This design was run with modified .lib files in place of the original ASAP7 PDK's. Gate delays, capacitances and power were changed (see the excerpt below), so these are not the results of the original ASAP7. The PDK's .lef, .gds and wire RC files are unchanged.

File: src/rtl/ndp_buf_pkg.sv
// Shared definitions for the NDP buffer scheduler: FSM state encoding and
// the narrow/wide geometry helpers used to size the loaded-word bitmap.
package ndp_buf_pkg;

  // Load FSM encoding
  localparam logic [1:0] ST_IDLE = 2'd0;  // empty, waiting for the first host word
  localparam logic [1:0] ST_LOAD = 2'd1;  // host stream in progress, reads overlap
  localparam logic [1:0] ST_FULL = 2'd2;  // load finished, read-only

  // Number of narrow A-words packed into one wide B-word
  function automatic int calc_ratio(input int b_width, input int a_width);
    return b_width / a_width;
  endfunction

  // Number of wide B-words held by the buffer
  function automatic int calc_b_depth(input int a_depth, input int ratio);
    return a_depth / ratio;
  endfunction

endpackage

File: src/rtl/ndp_buf_sched.sv
// Load/read scheduler for the NDP dual-port buffer.
// The host streams narrow words into the A-port through an auto-incrementing
// pointer; a per-B-word bitmap tracks which wide words are complete so the
// compute engine can read them while the rest of the load is still running.
// Optional build macro: NDP_BUF_SCHED_PERF_EN adds the stall_cnt output.
module ndp_buf_sched
  import ndp_buf_pkg::*;
#(
  parameter int A_WIDTH         = 32,
  parameter int B_WIDTH         = 64,
  parameter int A_DEPTH         = 10,
  parameter int A_ADDRESS_WIDTH = 4,
  parameter int B_ADDRESS_WIDTH = 3,
  localparam int RATIO          = calc_ratio(B_WIDTH, A_WIDTH),
  localparam int B_DEPTH        = calc_b_depth(A_DEPTH, RATIO)
) (
  input  logic                       clk,
  input  logic                       rst,
  // host write stream
  input  logic                       wr_valid,
  output logic                       wr_ready,
  input  logic [A_WIDTH-1:0]         wr_data,
  input  logic                       wr_last,
  // compute read request / response
  input  logic                       rd_req_valid,
  output logic                       rd_req_ready,
  input  logic [B_ADDRESS_WIDTH-1:0] rd_req_addr,
  output logic                       rd_rsp_valid,
  output logic [B_WIDTH-1:0]         rd_rsp_data,
  output logic                       rd_rsp_err,
  // control / status
  input  logic                       clr,
  output logic                       loaded,
  output logic [B_DEPTH-1:0]         word_vld,
`ifdef NDP_BUF_SCHED_PERF_EN
  output logic [15:0]                stall_cnt,
`endif
  // buffer side
  output logic                       bram_wea,
  output logic [A_ADDRESS_WIDTH-1:0] bram_addra,
  output logic [A_WIDTH-1:0]         bram_dina,
  output logic [B_ADDRESS_WIDTH-1:0] bram_addrb,
  input  logic [B_WIDTH-1:0]         bram_doutb
);

  // Pointer is one bit wider than the A-port address so it can sit at A_DEPTH
  localparam int PW = A_ADDRESS_WIDTH + 1;

  logic [1:0]         state_q, state_d;
  logic [PW-1:0]      wptr_q, wptr_d;
  logic [B_DEPTH-1:0] word_vld_q, word_vld_d;
  logic               rsp_valid_q, rsp_valid_d;
  logic               rsp_err_q, rsp_err_d;
  logic               clr_pend_q, clr_pend_d;

  logic               clr_req;
  logic               clr_take;
  logic               wr_acc;
  logic               rd_acc;
  logic               addr_in_range;
  logic               addr_vld;
  logic [PW-1:0]      b_idx;
  logic [PW-1:0]      lane;

  // Handshake decode: clr (live or deferred) refuses both ports for the cycle
  always_comb begin
    // NOTE: every always_comb output gets a default first so no latch is inferred.
    clr_req       = clr || clr_pend_q;
    clr_take      = clr_req && !rsp_valid_q;
    addr_in_range = ({1'b0, rd_req_addr} < (B_ADDRESS_WIDTH + 1)'(B_DEPTH));
    addr_vld      = 1'b0;
    for (int i = 0; i < B_DEPTH; i++) begin
      if (rd_req_addr == B_ADDRESS_WIDTH'(i)) addr_vld = word_vld_q[i];
    end
    wr_ready     = !rst && !clr_req &&
                   ((state_q == ST_IDLE) ||
                    ((state_q == ST_LOAD) && (wptr_q < PW'(A_DEPTH))));
    rd_req_ready = !rst && !clr_req && (state_q != ST_IDLE) &&
                   (!addr_in_range || addr_vld);
    wr_acc       = wr_valid && wr_ready;
    rd_acc       = rd_req_valid && rd_req_ready;
  end

  // Next-state: load pointer, loaded-word bitmap, FSM, response pipe, clr deferral
  always_comb begin
    state_d     = state_q;
    wptr_d      = wptr_q;
    word_vld_d  = word_vld_q;
    rsp_valid_d = rd_acc;
    rsp_err_d   = rd_acc && !addr_in_range;
    // A response leaving this cycle pushes clr back by one cycle
    clr_pend_d  = clr_req && rsp_valid_q;
    b_idx       = wptr_q / PW'(RATIO);
    lane        = wptr_q % PW'(RATIO);
    if (clr_take) begin
      state_d    = ST_IDLE;
      wptr_d     = '0;
      word_vld_d = '0;
    end else if (wr_acc) begin
      wptr_d = wptr_q + PW'(1);
      // The word becomes readable at the same edge its last lane is written
      for (int i = 0; i < B_DEPTH; i++) begin
        if ((b_idx == PW'(i)) && ((lane == PW'(RATIO - 1)) || wr_last))
          word_vld_d[i] = 1'b1;
      end
      if (wr_last || (wptr_q == PW'(A_DEPTH - 1))) state_d = ST_FULL;
      else                                        state_d = ST_LOAD;
    end
  end

  // State registers; buffer contents live outside and are never cleared here
  always_ff @(posedge clk or posedge rst) begin
    if (rst) begin
      state_q     <= ST_IDLE;
      wptr_q      <= '0;
      word_vld_q  <= '0;
      rsp_valid_q <= 1'b0;
      rsp_err_q   <= 1'b0;
      clr_pend_q  <= 1'b0;
    end else begin
      // NOTE: sequential state uses non-blocking assignments so all flops update together.
      state_q     <= state_d;
      wptr_q      <= wptr_d;
      word_vld_q  <= word_vld_d;
      rsp_valid_q <= rsp_valid_d;
      rsp_err_q   <= rsp_err_d;
      clr_pend_q  <= clr_pend_d;
    end
  end

  // Buffer drive and status outputs; read data is the buffer's registered output
  always_comb begin
    bram_wea     = wr_acc;
    bram_addra   = wptr_q[A_ADDRESS_WIDTH-1:0];
    bram_dina    = wr_data;
    bram_addrb   = (state_q == ST_IDLE) ? '0 : rd_req_addr;
    loaded       = (state_q == ST_FULL);
    word_vld     = word_vld_q;
    rd_rsp_valid = rsp_valid_q;
    rd_rsp_err   = rsp_err_q;
    rd_rsp_data  = (rsp_valid_q && !rsp_err_q) ? bram_doutb : '0;
  end

`ifdef NDP_BUF_SCHED_PERF_EN
  logic [15:0] stall_cnt_q, stall_cnt_d;

  // Saturating count of cycles a read request waits on its word
  always_comb begin
    stall_cnt_d = stall_cnt_q;
    if (clr_take)
      stall_cnt_d = '0;
    else if (rd_req_valid && !rd_req_ready && (stall_cnt_q != 16'hFFFF))
      stall_cnt_d = stall_cnt_q + 16'd1;
  end

  // Stall counter register
  always_ff @(posedge clk or posedge rst) begin
    if (rst) stall_cnt_q <= '0;
    else     stall_cnt_q <= stall_cnt_d;
  end

  assign stall_cnt = stall_cnt_q;
`endif

endmodule

File: config.mk
export PLATFORM = asap7
export DESIGN_NAME = ndp_buf_sched
export DESIGN_NICKNAME = d
export VERILOG_FILES = /design/src/rtl/ndp_buf_pkg.sv /design/src/rtl/ndp_buf_sched.sv
export SDC_FILE = /design/constraint.sdc
export NUM_CORES = 1
export LEC_CHECK = 0
export BUFFER_PORTS_ARGS = -buffer_cell BUFx2_ASAP7_75t_R
export CAP_MARGIN = 10
export CORE_MARGIN = 1.5
export CORE_UTILIZATION = 37
export CORNER = TC
export DETAILED_ROUTE_END_ITERATION = 16
export PLACE_DENSITY = 0.94
export SYNTH_ARGS = -nofsm -noshare
export SYNTH_HDL_FRONTEND = slang
export SYNTH_SLANG_ARGS = --single-unit
export TC_NLDM_LIB_FILES = /design/modified/asap7sc7p5t_AO_RVT_TT_nldm_211120.lib /design/modified/asap7sc7p5t_INVBUF_RVT_TT_nldm_220122.lib /design/modified/asap7sc7p5t_OA_RVT_TT_nldm_211120.lib /design/modified/asap7sc7p5t_SIMPLE_RVT_TT_nldm_211120.lib /design/modified/asap7sc7p5t_SEQ_RVT_TT_nldm_220123.lib
File: constraint.sdc
# times in ps, capacitances in fF
create_clock -name clk -period 380 [get_ports clk]
set_input_delay 76 -clock clk [delete_from_list [all_inputs] [get_ports clk]]
set_output_delay 76 -clock clk [all_outputs]
set_load 2 [all_outputs]
File: asap7_excerpts/config.mk
# From asap7/config.mk (excerpt)
# The design's config.mk overrides what is set with ?=.
export DONT_USE_CELLS          = *x1p*_ASAP7* *xp*_ASAP7*
export DONT_USE_CELLS          += SDF* ICG*
export IO_PLACER_H             ?= M4
export IO_PLACER_V             ?= M5
export MIN_ROUTING_LAYER       ?= M2
export MIN_CLK_ROUTING_LAYER   ?= M4
export MAX_ROUTING_LAYER       ?= M7
File: asap7_excerpts/tech.lef
# From asap7/lef/asap7_tech_1x_201209.lef (excerpt)
LAYER M1
  TYPE ROUTING ;
  DIRECTION VERTICAL ;
  PITCH 0.036 ;
  WIDTH 0.018 ;
END M1
LAYER M2
  TYPE ROUTING ;
  DIRECTION HORIZONTAL ;
  WIDTH 0.018 ;
  PITCH 0.045 0.036 ;
END M2
LAYER M3
  TYPE ROUTING ;
  DIRECTION VERTICAL ;
  PITCH 0.036 ;
  WIDTH 0.018 ;
END M3
LAYER M4
  TYPE ROUTING ;
  DIRECTION HORIZONTAL ;
  PITCH 0.048 ;
  WIDTH 0.024 ;
END M4
LAYER M5
  TYPE ROUTING ;
  DIRECTION VERTICAL ;
  PITCH 0.048 ;
  WIDTH 0.024 ;
END M5
LAYER M6
  TYPE ROUTING ;
  DIRECTION HORIZONTAL ;
  PITCH 0.064 ;
  WIDTH 0.032 ;
END M6
LAYER M7
  TYPE ROUTING ;
  DIRECTION VERTICAL ;
  PITCH 0.064 ;
  WIDTH 0.032 ;
  TYPE ROUTING ;
  DIRECTION VERTICAL ;
END M7
# From asap7/lef/asap7sc7p5t_28_R_1x_220121a.lef (excerpt)
SITE asap7sc7p5t
  CLASS CORE ;
  SIZE 0.054 BY 0.270 ;
END asap7sc7p5t
File: asap7_excerpts/setRC.tcl
# From asap7/setRC.tcl (excerpt)
# kohm/um and fF/um, for estimates until the routed wires are extracted.
set_layer_rc -layer M2 -resistance 4.62311E-02 -capacitance 1.84542E-01
set_layer_rc -layer M3 -resistance 3.63251E-02 -capacitance 1.53955E-01
set_layer_rc -layer M4 -resistance 2.03083E-02 -capacitance 1.89434E-01
set_layer_rc -layer M5 -resistance 1.93005E-02 -capacitance 1.71593E-01
set_layer_rc -layer M6 -resistance 1.18619E-02 -capacitance 1.76146E-01
set_layer_rc -layer M7 -resistance 1.25311E-02 -capacitance 1.47030E-01
set_wire_rc -signal -resistance 3.23151E-02 -capacitance 1.73323E-01
set_wire_rc -clock -resistance 5.13971E-02 -capacitance 1.44549E-01
File: asap7_excerpts/modified/cells.lib
/* modified .lib (not the original values) */
/* Excerpt of the modified library that the flow read. It holds, for a selection of cell families,
   the type with the most total area after synthesis of the first run. Some cells of the worst setup
   path after layout of the first run are included. Delay tables are given for some arcs of that
   path, cut to the rows and columns near its slews and loads. The other tables are samples, cut to
   their first index points. All files have the units and conditions of the first. Other cells,
   attributes and tables are omitted. */
/* /design/modified/asap7sc7p5t_AO_RVT_TT_nldm_211120.lib (modified) */
library (asap7sc7p5t_AO_RVT_TT_nldm_211120) {
  delay_model : table_lookup;
  capacitive_load_unit (1,ff);
  leakage_power_unit : "1pW";
  time_unit : "1ps";
  voltage_unit : "1V";
  nom_voltage : 0.7;
  lu_table_template (delay_template_7x7_x1) {
    variable_1 : input_net_transition;
    variable_2 : total_output_net_capacitance;
  }
  cell (AO21x1_ASAP7_75t_R) {
    area : 0.08748;
    leakage_power () {
      value : 52.1732;
    }
    pin (Y) {
      direction : output;
      function : "(A1 * A2) + (B)";
      max_capacitance : 46.08;
      timing () {
        related_pin : "A1";
        timing_sense : positive_unate;
        timing_type : combinational;
        cell_rise (delay_template_7x7_x1) {
          index_1 ("5, 10, 20");
          index_2 ("0.72, 1.44, 2.88");
          values ( \
            "14.1359, 16.9105, 21.9521", \
            "15.0752, 17.8484, 22.8854", \
            "16.8006, 19.5767, 24.6239" \
          );
        }
      }
    }
    pin (A1) {
      direction : input;
      capacitance : 0.711712;
      rise_capacitance : 0.711712;
      fall_capacitance : 0.700773;
    }
    pin (A2) {
      direction : input;
      capacitance : 0.729626;
      rise_capacitance : 0.729626;
      fall_capacitance : 0.729101;
    }
    pin (B) {
      direction : input;
      capacitance : 0.730543;
      rise_capacitance : 0.722573;
      fall_capacitance : 0.730543;
    }
  }
}
/* /design/modified/asap7sc7p5t_INVBUF_RVT_TT_nldm_220122.lib (modified) */
library (asap7sc7p5t_INVBUF_RVT_TT_nldm_211120) {
  lu_table_template (delay_template_7x7_x1) {
    variable_1 : input_net_transition;
    variable_2 : total_output_net_capacitance;
  }
  power_lut_template (power_template_7x7_x1) {
    variable_1 : input_transition_time;
    variable_2 : total_output_net_capacitance;
  }
  cell (BUFx2_ASAP7_75t_R) {
    area : 0.0729;
    leakage_power () {
      value : 107.777;
    }
    pin (Y) {
      direction : output;
      function : "A";
      max_capacitance : 92.16;
      timing () {
        related_pin : "A";
        timing_sense : positive_unate;
        timing_type : combinational;
        cell_rise (delay_template_7x7_x1) {
          index_1 ("20, 40");
          index_2 ("1.44, 2.88");
          values ( \
            "23.9843, 27.5562", \
            "29.8394, 33.5232" \
          );
        }
      }
      internal_power () {
        related_pin : "A";
        rise_power (power_template_7x7_x1) {
          index_1 ("5, 10, 20");
          index_2 ("1.44, 2.88");
          values ( \
            "0.206814, 0.216704", \
            "0.202476, 0.211545", \
            "0.193448, 0.199237" \
          );
        }
      }
    }
    pin (A) {
      direction : input;
      capacitance : 0.68922;
      rise_capacitance : 0.68922;
      fall_capacitance : 0.689157;
    }
  }
  cell (BUFx3_ASAP7_75t_R) {
    area : 0.08748;
    pin (Y) {
      direction : output;
      function : "A";
      max_capacitance : 92.16;
      timing () {
        related_pin : "A";
        timing_sense : positive_unate;
        timing_type : combinational;
        cell_rise (delay_template_7x7_x1) {
          index_1 ("5, 10, 20, 40");
          index_2 ("11.52, 23.04, 46.08, 92.16");
          values ( \
            "32.2274, 48.8297, 81.7911, 147.62", \
            "34.1351, 50.7255, 83.7078, 149.539", \
            "37.5421, 54.1386, 87.1244, 152.949", \
            "43.4462, 60.025, 92.8532, 158.71" \
          );
        }
      }
    }
    pin (A) {
      direction : input;
      capacitance : 0.812171;
      rise_capacitance : 0.812171;
      fall_capacitance : 0.81214;
    }
  }
  cell (INVx1_ASAP7_75t_R) {
    area : 0.04374;
    leakage_power () {
      value : 41.9502;
    }
    pin (Y) {
      direction : output;
      function : "!A";
      max_capacitance : 46.08;
    }
    pin (A) {
      direction : input;
      capacitance : 0.706718;
      rise_capacitance : 0.706718;
      fall_capacitance : 0.706398;
    }
  }
  cell (INVx2_ASAP7_75t_R) {
    area : 0.05832;
    pin (Y) {
      direction : output;
      function : "!A";
      max_capacitance : 92.16;
      timing () {
        related_pin : "A";
        timing_sense : negative_unate;
        timing_type : combinational;
        cell_rise (delay_template_7x7_x1) {
          index_1 ("10, 20, 40");
          index_2 ("1.44, 2.88");
          values ( \
            "10.1836, 13.7605", \
            "13.617, 18.2276", \
            "18.2887, 24.7027" \
          );
        }
      }
    }
    pin (A) {
      direction : input;
      capacitance : 1.3598;
      rise_capacitance : 1.3598;
      fall_capacitance : 1.35844;
    }
  }
}
/* /design/modified/asap7sc7p5t_OA_RVT_TT_nldm_211120.lib (modified) */
library (asap7sc7p5t_OA_RVT_TT_nldm_211120) {
  lu_table_template (delay_template_7x7_x1) {
    variable_1 : input_net_transition;
    variable_2 : total_output_net_capacitance;
  }
  cell (OA21x2_ASAP7_75t_R) {
    area : 0.10206;
    leakage_power () {
      value : 161.818;
    }
    pin (Y) {
      direction : output;
      function : "(A1 * B) + (A2 * B)";
      max_capacitance : 92.16;
      timing () {
        related_pin : "A1";
        timing_sense : positive_unate;
        timing_type : combinational;
        cell_rise (delay_template_7x7_x1) {
          index_1 ("5, 10, 20");
          index_2 ("1.44, 2.88, 5.76");
          values ( \
            "16.6176, 19.523, 24.5659", \
            "17.8158, 20.7193, 25.7559", \
            "20.4237, 23.2831, 28.3286" \
          );
        }
      }
    }
    pin (A1) {
      direction : input;
      capacitance : 0.704449;
      rise_capacitance : 0.694874;
      fall_capacitance : 0.704449;
    }
    pin (A2) {
      direction : input;
      capacitance : 0.742812;
      rise_capacitance : 0.741583;
      fall_capacitance : 0.742812;
    }
    pin (B) {
      direction : input;
      capacitance : 0.727271;
      rise_capacitance : 0.727271;
      fall_capacitance : 0.717691;
    }
  }
}
/* /design/modified/asap7sc7p5t_SIMPLE_RVT_TT_nldm_211120.lib (modified) */
library (asap7sc7p5t_SIMPLE_RVT_TT_nldm_211120) {
  lu_table_template (delay_template_7x7_x1) {
    variable_1 : input_net_transition;
    variable_2 : total_output_net_capacitance;
  }
  power_lut_template (power_template_7x7_x1) {
    variable_1 : input_transition_time;
    variable_2 : total_output_net_capacitance;
  }
  cell (AND3x1_ASAP7_75t_R) {
    area : 0.08748;
    leakage_power () {
      value : 43.3268;
    }
    pin (Y) {
      direction : output;
      function : "(A * B * C)";
      max_capacitance : 46.08;
      timing () {
        related_pin : "A";
        timing_sense : positive_unate;
        timing_type : combinational;
        cell_rise (delay_template_7x7_x1) {
          index_1 ("80, 160, 320");
          index_2 ("0.72, 1.44");
          values ( \
            "46.9087, 51.7075", \
            "58.5351, 63.5057", \
            "74.4495, 79.9164" \
          );
        }
      }
      internal_power () {
        related_pin : "C";
        rise_power (power_template_7x7_x1) {
          index_1 ("5, 10");
          index_2 ("0.72, 1.44, 2.88");
          values ( \
            "0.0749968, 0.0782683, 0.0817846", \
            "0.0725306, 0.0756522, 0.0791895" \
          );
        }
      }
    }
    pin (A) {
      direction : input;
      capacitance : 0.695911;
      rise_capacitance : 0.69514;
      fall_capacitance : 0.695911;
    }
    pin (B) {
      direction : input;
      capacitance : 0.652558;
      rise_capacitance : 0.652558;
      fall_capacitance : 0.638499;
    }
    pin (C) {
      direction : input;
      capacitance : 0.651702;
      rise_capacitance : 0.651702;
      fall_capacitance : 0.636347;
    }
  }
  cell (NAND2x1_ASAP7_75t_R) {
    area : 0.08748;
    leakage_power () {
      value : 40.1436;
    }
    pin (Y) {
      direction : output;
      function : "(!A) + (!B)";
      max_capacitance : 46.08;
      timing () {
        related_pin : "A";
        timing_sense : negative_unate;
        timing_type : combinational;
        cell_rise (delay_template_7x7_x1) {
          index_1 ("5, 10");
          index_2 ("0.72, 1.44");
          values ( \
            "9.96202, 12.8076", \
            "11.6088, 14.5478" \
          );
        }
      }
    }
    pin (A) {
      direction : input;
      capacitance : 1.51498;
      rise_capacitance : 1.51498;
      fall_capacitance : 1.45958;
    }
    pin (B) {
      direction : input;
      capacitance : 1.51521;
      rise_capacitance : 1.51293;
      fall_capacitance : 1.51521;
    }
  }
  cell (NOR2x1_ASAP7_75t_R) {
    area : 0.08748;
    leakage_power () {
      value : 73.0359;
    }
    pin (Y) {
      direction : output;
      function : "(!A * !B)";
      max_capacitance : 46.08;
      timing () {
        related_pin : "A";
        timing_sense : negative_unate;
        timing_type : combinational;
        cell_rise (delay_template_7x7_x1) {
          index_1 ("5, 10");
          index_2 ("0.72, 1.44, 2.88");
          values ( \
            "6.64724, 8.65669, 12.6153", \
            "7.72415, 9.74946, 13.7287" \
          );
        }
      }
    }
    pin (A) {
      direction : input;
      capacitance : 0.991346;
      rise_capacitance : 0.954106;
      fall_capacitance : 0.991346;
    }
    pin (B) {
      direction : input;
      capacitance : 1.00701;
      rise_capacitance : 1.00701;
      fall_capacitance : 1.00456;
    }
  }
  cell (TIEHIx1_ASAP7_75t_R) {
    area : 0.04374;
    leakage_power () {
      value : 0.394575;
    }
    pin (H) {
      direction : output;
      function : "1";
    }
  }
  cell (XNOR2x2_ASAP7_75t_R) {
    area : 0.16038;
    leakage_power () {
      value : 108.807;
    }
    pin (Y) {
      direction : output;
      function : "(A * B) + (!A * !B)";
      max_capacitance : 92.16;
      timing () {
        related_pin : "A";
        timing_sense : positive_unate;
        timing_type : combinational;
        when : "B";
        cell_rise (delay_template_7x7_x1) {
          index_1 ("5, 10, 20");
          index_2 ("1.44, 2.88, 5.76");
          values ( \
            "25.2488, 29.5099, 36.8276", \
            "26.5801, 30.8406, 38.1598", \
            "29.1722, 33.4186, 40.7105" \
          );
        }
      }
    }
    pin (A) {
      direction : input;
      capacitance : 1.42008;
      rise_capacitance : 1.41385;
      fall_capacitance : 1.42008;
    }
    pin (B) {
      direction : input;
      capacitance : 1.37291;
      rise_capacitance : 1.37291;
      fall_capacitance : 1.22022;
    }
  }
}
/* /design/modified/asap7sc7p5t_SEQ_RVT_TT_nldm_220123.lib (modified) */
library (asap7sc7p5t_SEQ_RVT_TT_nldm_220123) {
  lu_table_template (delay_template_7x7) {
    variable_1 : input_net_transition;
    variable_2 : total_output_net_capacitance;
  }
  power_lut_template (passive_power_template_7x1) {
    variable_1 : input_transition_time;
  }
  cell (DFFASRHQNx1_ASAP7_75t_R) {
    area : 0.37908;
    leakage_power () {
      value : 213.531;
    }
    pin (QN) {
      direction : output;
      function : "IQN";
      max_capacitance : 46.08;
      timing () {
        related_pin : "CLK";
        timing_sense : non_unate;
        timing_type : rising_edge;
        cell_fall (delay_template_7x7) {
          index_1 ("20, 40");
          index_2 ("2.88, 5.76, 11.52");
          values ( \
            "58.568, 69.4475, 86.9608", \
            "63.1589, 74.0416, 91.5673" \
          );
        }
      }
    }
    pin (CLK) {
      direction : input;
      capacitance : 0.495302;
      rise_capacitance : 0.495302;
      fall_capacitance : 0.493373;
      internal_power () {
        when : "(!D * !RESETN * !SETN * !QN)";
        rise_power (passive_power_template_7x1) {
          index_1 ("5, 10, 20");
          values ( \
            "0.267014, 0.264108, 0.259228" \
          );
        }
      }
    }
    pin (D) {
      direction : input;
      capacitance : 0.600997;
      rise_capacitance : 0.600997;
      fall_capacitance : 0.597868;
    }
    pin (RESETN) {
      direction : input;
      capacitance : 0.791575;
      rise_capacitance : 0.791575;
      fall_capacitance : 0.788937;
    }
    pin (SETN) {
      direction : input;
      capacitance : 1.15501;
      rise_capacitance : 1.15265;
      fall_capacitance : 1.15501;
    }
    ff (IQN,IQNN) {
      clear : "!SETN";
      clocked_on : "CLK";
      next_state : "!D";
      preset : "!RESETN";
    }
  }
}
# results with the modified .lib
== Yosys cells after proc, flatten, opt, wreduce, memory -nomap -nowiden ==
Index checks and enable logic that the tools add are counted.

* Flip-flop bits (word level): 15
* Logic and storage cells: 84

* Mux-type cells: 19
* $add $sub $neg: 1
* $lt $le $gt $ge: 2
* Eq/ne operators: 11
* Reductions and logical operators: 41

{| class="wikitable"
|+ Operators with widths
! kind !! count
|-
| $mux W64 || 1
|-
| $mux W5 || 4
|-
| $logic_and A1 B1 Y1 || 16
|-
| $reduce_bool A2 Y1 || 7
|-
| $mux W1 || 10
|-
| $reduce_and A2 Y1 || 5
|-
| $eq A4 B2 Y1 const B || 2
|-
| $eq A3 B2 Y1 const B || 2
|-
| $mux W2 || 3
|-
| $add A5 B1 Y5 const B || 1
|-
| $eq A5 B4 Y1 const B || 1
|-
| $logic_not A1 Y1 || 5
|-
| $logic_not A5 Y1 || 1
|-
| $logic_or A1 B1 Y1 || 5
|-
| $lt A5 B4 Y1 const B || 1
|-
| $eq A4 B1 Y1 const B || 1
|-
| $eq A4 B3 Y1 const B || 1
|-
| $eq A3 B1 Y1 const B || 1
|-
| $eq A3 B3 Y1 const B || 1
|-
| $logic_not A3 Y1 || 1
|-
| $lt A3 B3 Y1 const B || 1
|-
| $mux W3 || 1
|-
| $eq A2 B1 Y1 const B || 1
|-
| $eq A2 B2 Y1 const B || 1
|-
| $logic_not A2 Y1 || 1
|}

== Depth between registers and ports, before layout ==
Gate-level depths: netlist of the first run.

* Depth after elaboration: 10
* Gate-level depth with buffers: 6
* Mapped depth without buffers: 5

== Worst setup path before layout of the first run ==
Ideal clock, no wire load.

* Path type: input-to-output
* Start: in rst
* End: out bram_wea
* Arrival: 224.5 ps
* Cell stages on the path: 4
* Data required time: 304.0 ps
* Setup slack: 79.5 ps
* Cells stage by stage: INVx4 AND4x2 AND3x1 BUFx6f

* Longest elaborated chain between the ends: 4

{| class="wikitable"
|+ Ends and longest elaborated chain
! item !! RTL line !! source
|-
| start: declaration || ndp_buf_sched.sv:18 || <nowiki>input logic rst,</nowiki>
|-
| $logic_not A1 Y1 (no line) || -- ||
|-
| $logic_and A1 B1 Y1 (2 in a row) || ndp_buf_sched.sv:75 || <nowiki>wr_ready = !rst && !clr_req &&</nowiki>
|-
| $logic_and A1 B1 Y1 || ndp_buf_sched.sv:80 || <nowiki>wr_acc = wr_valid && wr_ready;</nowiki>
|-
| end: declaration || ndp_buf_sched.sv:39 || <nowiki>output logic bram_wea,</nowiki>
|}

Every way passes these cells.

== Final worst setup path of the first run ==
* Start: reg rsp_valid_q (netlist: rd_rsp_valid)
* End: out rd_rsp_data[27]

* Longest elaborated chain between the ends: 2

{| class="wikitable"
|+ Ends and longest elaborated chain
! item !! RTL line !! source
|-
| start: declaration || ndp_buf_sched.sv:52 || <nowiki>logic rsp_valid_q, rsp_valid_d;</nowiki>
|-
| start signal: assignment || ndp_buf_sched.sv:125 || <nowiki>rsp_valid_q <= rsp_valid_d;</nowiki>
|-
| $logic_and A1 B1 Y1 || ndp_buf_sched.sv:141 || <nowiki>rd_rsp_data = (rsp_valid_q && !rsp_err_q) ? bram_doutb : '0;</nowiki>
|-
| $mux W64 || ndp_buf_sched.sv:141 ||
|-
| end: declaration || ndp_buf_sched.sv:29 || <nowiki>output logic [B_WIDTH-1:0] rd_rsp_data,</nowiki>
|}

Every way passes these cells.

== Cells and area after synthesis of the first run, for the excerpt's cell types ==
{| class="wikitable"
|+ Instances and area
! cell type !! count !! total area (um^2)
|-
| AND3x1 || 70 || 6.124
|-
| DFFASRHQNx1 || 15 || 5.686
|-
| BUFx2 || 51 || 3.718
|-
| XNOR2x2 || 4 || 0.642
|-
| INVx1 || 13 || 0.569
|-
| AO21x1 || 6 || 0.525
|-
| OA21x2 || 5 || 0.510
|-
| NAND2x1 || 4 || 0.350
|-
| NOR2x1 || 2 || 0.175
|-
| INVx2 || 2 || 0.117
|-
| TIEHIx1 || 1 || 0.044
|-
| other types (12) || 31 || 3.353
|-
| total || 204 || 21.812
|}

== Worst setup path after layout of the first run, arc by arc ==
Extracted parasitics: loads include the wires, and delays are computed at the effective capacitance, not at the whole load.

* Path type: reg-to-output
* Launch clock arrival: 49.2 ps

{| class="wikitable"
|+ Arcs
! cell type !! timing arc !! edge in and out !! input wire delay (ps) !! input transition (ps) !! fanout !! output load (fF) !! cell delay (ps)
|-
| DFFASRHQNx1 || CLK to QN || rise to fall || 0.0 || 31.1 || 2 || 2.90 || 61.1
|-
| INVx2 || A to Y || fall to rise || 0.2 || 31.3 || 2 || 1.69 || 17.2
|-
| BUFx3 || A to Y || rise to rise || 0.1 || 19.3 || 41 || 32.13 || 62.3
|-
| AND3x1 || A to Y || rise to rise || 9.6 || 118.5 || 1 || 1.13 || 55.3
|-
| BUFx2 || A to Y || rise to rise || 0.1 || 22.9 || 1 || 2.31 || 26.9
|}

* Arrival: 282.4 ps
* Data required time: 304.0 ps
* Setup slack: 21.6 ps

# results with the modified .lib
==> impl_metrics.env, run 1 <==
export IMPL_status="finished clean"
export IMPL_cp_required_ps=304
export IMPL_crit_path_end="rd_rsp_data[27]"
export IMPL_core_area_um2=55.5
export IMPL_drcViolationCount=0
export IMPL_p_leak_nw=21.5
export IMPL_drt_initial_drc_count=151
export IMPL_worstMarginPinSlew_ps=138
export IMPL_finalWeightedCongestion=0.524
export IMPL_maxCapViolations=0
export IMPL_insertion_delay_ps=49
export IMPL_clock_skew_ps=3.71
export IMPL_cts_root_buf="BUFx2"
export IMPL_crit_arrival_ps=282
export IMPL_avgSynthCellArea_um2=0.107
export IMPL_fin_crit_sh_pct=94.3
export IMPL_postLayoutCoreUtil_pct=58.0
export IMPL_cp_max_fo=41
export IMPL_die_area_um2=114
export IMPL_postSynthCellCount=204
export IMPL_yosys_area_top_type="AND3x1"
export IMPL_crit_path_end_kind="primary output"
export IMPL_totalWireLength_um=834
export IMPL_yosysMostFrequentCell="AND3x1"
export IMPL_cts_tree="built"
export IMPL_row_count=27
export IMPL_relSlewSlack_pct=56.9
export IMPL_overflow=0
export IMPL_synth_top_cells_by_count="AND3x1, BUFx2, DFFASRHQNx1, INVx1, AND2x2"
export IMPL_dr_total_vias=2369
export IMPL_rr_startpoint="wptr_q[2]"
export IMPL_grt_pass1_vias=2078
export IMPL_startpoint="rd_rsp_valid"
export IMPL_grt_pass1_wl_um=1180
export IMPL_numCtsBuffers=3
export IMPL_antenna_cells=0
export IMPL_die_x_um=10.7
export IMPL_finalHoldViolations=0
export IMPL_viasPerCell=6.19
export IMPL_clk_pin_slew_ps=31
export IMPL_fin_cells=383
export IMPL_setup_viol=0
export IMPL_drive_gt1_share_pct=59.0
export IMPL_yosysUniqueCellTypes=23
export IMPL_r2r_cells=6
export IMPL_p_per_area_nw_per_um2=3180
export IMPL_yosysWarningCount=1
export IMPL_path_class="register to primary output"
export IMPL_cts_sinks=15
export IMPL_drtPass1Iterations=4
export IMPL_cts_resized=0
export IMPL_slew_viol_final=0
export IMPL_post_place_cells=379
export IMPL_htree_levels=1
export IMPL_nNetsFinal=435
export IMPL_synthesis_area_um2=21.8
export IMPL_hpwl_um=720
export IMPL_ys_seq_area_share_pct=26.1
export IMPL_hold_buffers=0
export IMPL_ioPinCount=219
export IMPL_start_util_pct=39.3
export IMPL_ant_nets=0
export IMPL_fin_total_pwr_w=0.000102
export IMPL_ys_flop_type="DFFASRHQNx1"
export IMPL_async_flop_share_pct=100
export IMPL_max_freq_ghz=2.79
export IMPL_period_needed_ps=358
export IMPL_finalSetupTns_ps=0
export IMPL_wl_per_cell_um=2.18
export IMPL_track_usage_pct=8.23
export IMPL_ys_seq_elements=15
export IMPL_synth_area_leaders="AND3x1, DFFASRHQNx1, BUFx2"
export IMPL_hold_class="primary input to async pin"
export IMPL_grt_max_degree=50
export IMPL_ff2ff_setup_slack_ps=100
export IMPL_area_delta_synth_final_pct=47.5
export IMPL_cts_buffer_depth=2
export IMPL_port_buffers=154
export IMPL_rsz0062_at_grt="no"
export IMPL_peakVddDrop_mv=0.738
export IMPL_synth_top_area_share_pct=28.1
export IMPL_die_h_um=10.7
export IMPL_start_kind="register"
export IMPL_cts_setup_buffers=0
export IMPL_worstReg2RegEnd="wptr_q[0]"
## power breakdown
group          internal [W]   total, W  switching [W]
combinational     0.0000206  0.0000391      0.0000184
sequential        0.0000277  0.0000290     0.00000133
clock             0.0000178  0.0000343      0.0000165
## layout make-up
class | instances | area [um2]
inverters | 16 | 0.787
multi-input cells | 120 | 11.4
tie cells | 15 | 0.656
repair buffers | 159 | 11.7
well taps | 54 | 1.57
clock buffers | 4 | 0.365
fillers | 327 | 23.3
flip-flops and latches | 15 | 5.69
## sequential cells by signal, summed over array words and instances, names as in the netlist
name and flops:
wptr_q 5, state_q 2, rd_rsp_err 1, rd_rsp_valid 1
clr_pend_q 1, word_vld 5
## metal layers
metal	track usage [%]	vias to the layer above	wire length (um)
M1	-	889	-
M2	17.4	1124	281
M3	14.1	231	322
M4	4.77	87	150
M5	3.08	36	61
M6	2.28	2	18
M7	0	-	0
## worst min path at each step
stage	end	slack [ps]
after detailed placement	clr_pend_q	50
after floorplan	clr_pend_q	45
after CTS	wptr_q[3]	41
after global routing	state_q[1]	40
final	word_vld[4]	41
after global placement	clr_pend_q	50
## through the flow
| step | area (um2) | setup slack (ps) | hold slack, ps |
|---|---|---|---|
| finish | 32.2 | 21.6 | 41.4 |
| global route | 32.2 | 13.0 | 40.0 |
| CTS | 32.2 | 27.2 | 41.5 |
| detailed placement | 31.8 | 40.0 | 50.0 |
| global placement | 31.8 | 41.5 | 49.7 |
| floorplan | 22.4 | 79.5 | 44.8 |
## cell usage in the layout, fill, tap and decap left out, types with 2 or more instances in the layout
cell	synthesis	routed
AOI21x1	2	2
AO32x1	2	2
AO21x1	6	6
NAND2x1	4	4
AND5x1	2	2
NOR2x1	2	2
INVx2	2	3
OA211x2	2	2
XNOR2x2	4	4
AND4x1	4	4
BUFx2	51	157
AND2x2	12	12
AND3x1	70	70
OA21x2	5	5
BUFx3	0	5
TIEHIx1	1	15
INVx1	13	12
DFFASRHQNx1	15	15
AND2x4	2	2
## critical path: stages, from the launching register on
cell         delay (ps)
DFFASRHQNx1          61
INVx2                17
BUFx3                62
AND3x1               55
BUFx2                27
## logic make-up (layout without fill, tap and decap cells)
group	Yosys count	after routing	synth area share, %
AND/OR/NAND/NOR	97	97	40.1
buffers and inverters	68	179	21.3
AO/OA/AOI/OAI	18	18	8.62
flip-flops	15	15	26.1
XOR/XNOR	5	5	3.74
other	1	15	0.201
(Power assumes the default switching activity.)
==> inputs of run 2 (changes only) <==
==> constraint.sdc (replaced) <==
# times in ps, capacitances in fF
create_clock -name clk -period 380 [get_ports clk]
set_input_delay 19 -clock clk [delete_from_list [all_inputs] [get_ports clk]]
set_output_delay 19 -clock clk [all_outputs]
set_load 2 [all_outputs]
# results with the modified .lib
==> run 2 against run 1 <==
Net effect: clock-buffer cell count unchanged; die area unchanged; clock skew increased by 0.59 ps; combinational power increased by 1%; hold slack got worse by 37 ps; worst setup slack improved by 48 ps; power increased by 0.69%; global-route usage about the same; largest power group unchanged; critical path type unchanged; first-iteration DRC count decreased by 7.9%.
==> impl_metrics.env, run 2 (same netlist as run 1, synthesis figures left out) <==
export IMPL_die_x_um=10.7
export IMPL_peakVddDrop_mv=0.872
export IMPL_area_delta_synth_final_pct=48.3
export IMPL_final_cell_mix="BUFx2, AND3x1, DFFASRHQNx1, TIEHIx1"
export IMPL_rsz0062_at_grt="no"
export IMPL_routed_wl_m3_um=337
export IMPL_grt_max_degree=49
export IMPL_numCtsBuffers=3
export IMPL_antenna_cells=0
export IMPL_final_area_um2=32.4
export IMPL_max_freq_ghz=3.22
export IMPL_fillerInstances=295
export IMPL_ioPinCount=219
export IMPL_die_area_um2=114
export IMPL_period_needed_ps=311
export IMPL_nNetsFinal=437
export IMPL_wl_per_cell_um=2.22
export IMPL_cts_root_buf="BUFx2"
export IMPL_hpwl_um=734
export IMPL_path_class="register to primary output"
export IMPL_post_place_ws_ps=88.9
export IMPL_ant_nets=0
export IMPL_whs_ps=4.23
export IMPL_core_area_um2=55.5
export IMPL_drt_initial_drc_count=139
export IMPL_track_usage_pct=8.25
export IMPL_finalWeightedCongestion=0.532
export IMPL_fin_crit_sh_pct=81.8
export IMPL_hold_class="primary input to async pin"
export IMPL_dr_wl_m4_um=168
export IMPL_clk_pin_slew_ps=32
export IMPL_crit_arrival_ps=292
export IMPL_port_buffers=154
export IMPL_cts_setup_buffers=0
export IMPL_worstMarginPinSlew_ps=129
export IMPL_drive_gt1_share_pct=59.2
export IMPL_drtPass1Iterations=3
export IMPL_relSlewSlack_pct=59.6
export IMPL_worstReg2RegEnd="wptr_q[0]"
export IMPL_finalSetupTns_ps=0
export IMPL_rr_startpoint="wptr_q[2]"
export IMPL_crit_path_end_kind="primary output"
export IMPL_drcViolationCount=0
export IMPL_r2r_cells=5
export IMPL_cts_buffer_depth=2
export IMPL_status="finished clean"
export IMPL_overflow=0
export IMPL_setup_viol=0
export IMPL_grt_pass1_wl_um=1180
export IMPL_cts_tree="built"
export IMPL_totalWireLength_um=854
export IMPL_finalHoldViolations=0
export IMPL_cts_sinks=15
export IMPL_clock_skew_ps=4.30
export IMPL_start_util_pct=39.3
export IMPL_slew_viol_final=0
export IMPL_grt_pass1_vias=2155
export IMPL_fin_ws_ps=69.1
export IMPL_viasPerCell=6.26
export IMPL_p_per_area_nw_per_um2=3190
export IMPL_start_kind="register"
export IMPL_maxCapViolations=0
export IMPL_cp_required_ps=361
export IMPL_crit_path_end="bram_wea"
export IMPL_post_place_cells=377
export IMPL_startpoint="wptr_q[2]"
export IMPL_wl_m2_um=271
export IMPL_fin_cells=385
export IMPL_p_leak_nw=21.6
export IMPL_insertion_delay_ps=49
export IMPL_row_count=27
export IMPL_final_common_cell="BUFx2"
export IMPL_dpl_cell_area_um2=31.7
export IMPL_ff2ff_setup_slack_ps=96
export IMPL_cp_max_fo=7
export IMPL_htree_levels=1
export IMPL_die_h_um=10.7
export IMPL_dr_total_vias=2412
[run 2: repair_timing]
item / 4_1_cts / 5_1_grt
setup endpoints to repair: 0 / 0
gates resized for setup: 0 / 0
endpoints found under the hold margin: 19 / 0
hold buffers: 4 / 0
[run 2: worst min path at each step]
stage,start,end,slack [ps]
global route,rst,rd_rsp_valid,5
floorplan,rst,clr_pend_q,14
global placement,wr_data[15],bram_dina[15],38
detailed placement,wr_data[15],bram_dina[15],38
finish,rst,wptr_q[3],4
CTS,rst,rd_rsp_valid,5
[run 2: worst max-delay path: stages, from the launching register on]
cell and delay, ps:
DFFASRHQNx1 73, AO21x1 24, AO21x1 31, AND3x1 72, BUFx2 41
[run 2: where the power goes]
group,internal [W],leakage (nW),switching [W]
sequential,0.0000277,1.59,0.00000153
clock,0.0000178,0.323,0.0000164
combinational,0.0000211,19.7,0.0000185
total,0.0000666,21.6,0.0000365
[run 2: through the flow]
step                utilization, %   power, W
detailed placement            57.1  0.0000689
floorplan                        -  0.0000569
finish                        58.3   0.000103
global placement              57.1  0.0000684
CTS                           58.3   0.000103
global route                  58.3   0.000107
[run 2: final cells by class]
cell class / count / area, um2 / share of cell area, %
Tie cell: 15 / 0.656 / 2.03
Multi-Input combinational cell: 120 / 11.4 / 35.4
Tap cell: 54 / 1.57 / 4.87
Sequential cell: 15 / 5.69 / 17.6
Inverter: 16 / 0.787 / 2.43
Timing Repair Buffer: 161 / 11.8 / 36.6
Clock buffer: 4 / 0.365 / 1.13
[run 2: per-layer routing]
layer  GRT usage, %  vias up  share of wire, %
M1                -      893                 -
M2             16.8     1148                32
M3             14.6      247                39
M4             5.27       84                20
M5             2.67       38               6.8
M6             2.28        2               2.1
M7                0        -                 0
==> inputs of run 3 (changes only) <==
- CORE_UTILIZATION: 37 -> 31
- PLACE_DENSITY: 0.94 -> 0.85
- clock period: 380 -> 270 ps (I/O delays scaled with it)
# results with the modified .lib
==> run 3 against run 2 <==
Net effect: register-to-register slack worse by 88 ps; clock power is 41% higher; critical endpoint is now wptr_q[4]; clock-buffer cell count stayed put; worst setup slack worse by 61 ps; combinational power is 52% higher; largest cell class unchanged; non-clock buffer count is 11 higher; flip-flop and latch count stayed put; global-route usage is 1.1 points lower; via count is 0.62% lower; critical path depth is 1 higher; clock skew is 0.29 ps lower.
==> impl_metrics.env, run 3 (same netlist as run 1, synthesis figures left out) <==
export IMPL_setup_viol=0
export IMPL_hold_class="primary input to register"
export IMPL_max_freq_ghz=3.81
export IMPL_start_util_pct=32.2
export IMPL_totalWireLength_um=836
export IMPL_rsz0062_at_grt="no"
export IMPL_final_cell_mix="BUFx2, AND3x1, DFFASRHQNx1, TIEHIx1"
export IMPL_peakVddDrop_mv=1.65
export IMPL_cts_root_buf="BUFx2"
export IMPL_die_h_um=11.4
export IMPL_viasPerCell=5.96
export IMPL_clock_skew_ps=4.02
export IMPL_cts_buffer_depth=2
export IMPL_period_needed_ps=262
export IMPL_ff2ff_setup_slack_ps=8
export IMPL_cts_tree="built"
export IMPL_grt_pass1_vias=2141
export IMPL_ioPinCount=219
export IMPL_overflow=0
export IMPL_worstReg2RegEnd="wptr_q[4]"
export IMPL_antenna_cells=0
export IMPL_drt_initial_drc_count=49
export IMPL_die_x_um=11.4
export IMPL_port_buffers=154
export IMPL_fillerInstances=351
export IMPL_relSlewSlack_pct=69.0
export IMPL_area_delta_synth_final_pct=55.8
export IMPL_min_path_cells=3
export IMPL_cp_max_fo=6
export IMPL_drcViolationCount=0
export IMPL_rr_startpoint="state_q[1]"
export IMPL_wl_per_cell_um=2.08
export IMPL_drive_gt1_share_pct=61.1
export IMPL_finalSetupTns_ps=0
export IMPL_worstMarginPinSlew_ps=99.1
export IMPL_maxCapViolations=0
export IMPL_numCtsBuffers=3
export IMPL_r2r_cells=5
export IMPL_start_kind="register"
export IMPL_die_area_um2=130
export IMPL_fin_crit_sh_pct=97.1
export IMPL_ant_nets=0
export IMPL_p_per_area_nw_per_um2=4380
export IMPL_nNetsFinal=448
export IMPL_p_leak_nw=24.1
export IMPL_clk_pin_slew_ps=32
export IMPL_grt_max_degree=66
export IMPL_drtPass1Iterations=4
export IMPL_row_count=30
export IMPL_core_area_um2=67.8
export IMPL_track_usage_pct=7.12
export IMPL_hpwl_um=708
export IMPL_finalHoldViolations=0
export IMPL_grt_pass1_wl_um=1170
export IMPL_cts_sinks=15
export IMPL_cp_required_ps=319
export IMPL_path_class="register to register"
export IMPL_insertion_delay_ps=49
export IMPL_crit_path_end="wptr_q[4]"
export IMPL_htree_levels=1
export IMPL_postLayoutCoreUtil_pct=50.1
export IMPL_crit_path_end_kind="register"
export IMPL_crit_arrival_ps=311
export IMPL_status="finished clean"
export IMPL_final_common_cell="BUFx2"
export IMPL_startpoint="state_q[1]"
export IMPL_slew_viol_final=0
export IMPL_finalWeightedCongestion=0.529
export IMPL_dr_total_vias=2397
## run 3: changes by cell type in the layout (fill, tap and decap cells not counted), sizes merged
cell,change
BUF,+11
## run 3: area by class of cell
type | instances | area (um2) | area share, %
Timing Repair Buffer | 172 | 13.2 | 38.7
Multi-Input combinational cell | 120 | 11.6 | 34.1
Sequential cell | 15 | 5.69 | 16.7
Tap cell | 60 | 1.75 | 5.15
Inverter | 16 | 0.802 | 2.36
Tie cell | 15 | 0.656 | 1.93
Clock buffer | 4 | 0.365 | 1.07
## run 3: power by group
group | internal (W) | switching (W) | total (W)
logic | 0.0000326 | 0.0000275 | 0.0000601
clock network | 0.0000251 | 0.0000231 | 0.0000483
registers | 0.0000389 | 0.00000155 | 0.0000405
## run 3: worst min path at each step
stage / slack, ps / endpoint / startpoint
6_report: 4 / rd_rsp_err / rd_req_addr[2]
5_1_grt: 0.4 / rd_rsp_err / rd_req_addr[2]
4_1_cts: 4 / rd_rsp_err / rd_req_addr[2]
3_5_place_dp: 27 / bram_dina[16] / wr_data[16]
3_3_place_gp: 27 / bram_dina[16] / wr_data[16]
2_1_floorplan: 9 / clr_pend_q / rst
## run 3: metal layers
metal / vias to the layer above / share of wire, % / track usage, % / wire length [um]
M2: 1149 / 37 / 16.8 / 309
M7: - / 0 / 0 / 0
M6: 0 / 1.6 / 1.41 / 13
M4: 78 / 19 / 3.97 / 160
M1: 914 / - / - / -
M5: 32 / 5.5 / 1.97 / 46
M3: 224 / 37 / 11.6 / 306
## run 3: worst max-delay path, stage by stage (launching register included)
cell	delay, ps
DFFASRHQNx1	55
AND4x2	53
BUFx3	29
AND5x1	56
XNOR2x2	45
AND2x4	24
## run 3: repair_timing
action,in CTS,in global routing
endpoints found under the setup margin,65,65
endpoints found under the hold margin,19,0
pin swaps,2,4
setup buffers,1,3
gates cloned,0,1
hold buffers,4,0
resized for setup,6,3
## run 3: through the flow
step	hold WS, ps	area (um2)	std cells	setup slack (ps)	total power, W
2_1_floorplan	8.98	22.4	218	16.5	0.0000801
3_5_place_dp	27.0	32.5	389	14.2	0.0000984
4_1_cts	3.58	33.4	398	0.766	0.000149
3_3_place_gp	27.0	32.5	389	17.5	0.0000978
6_report	4.36	34.0	402	7.77	0.000149
5_1_grt	0.374	34.0	402	0.0863	0.000156
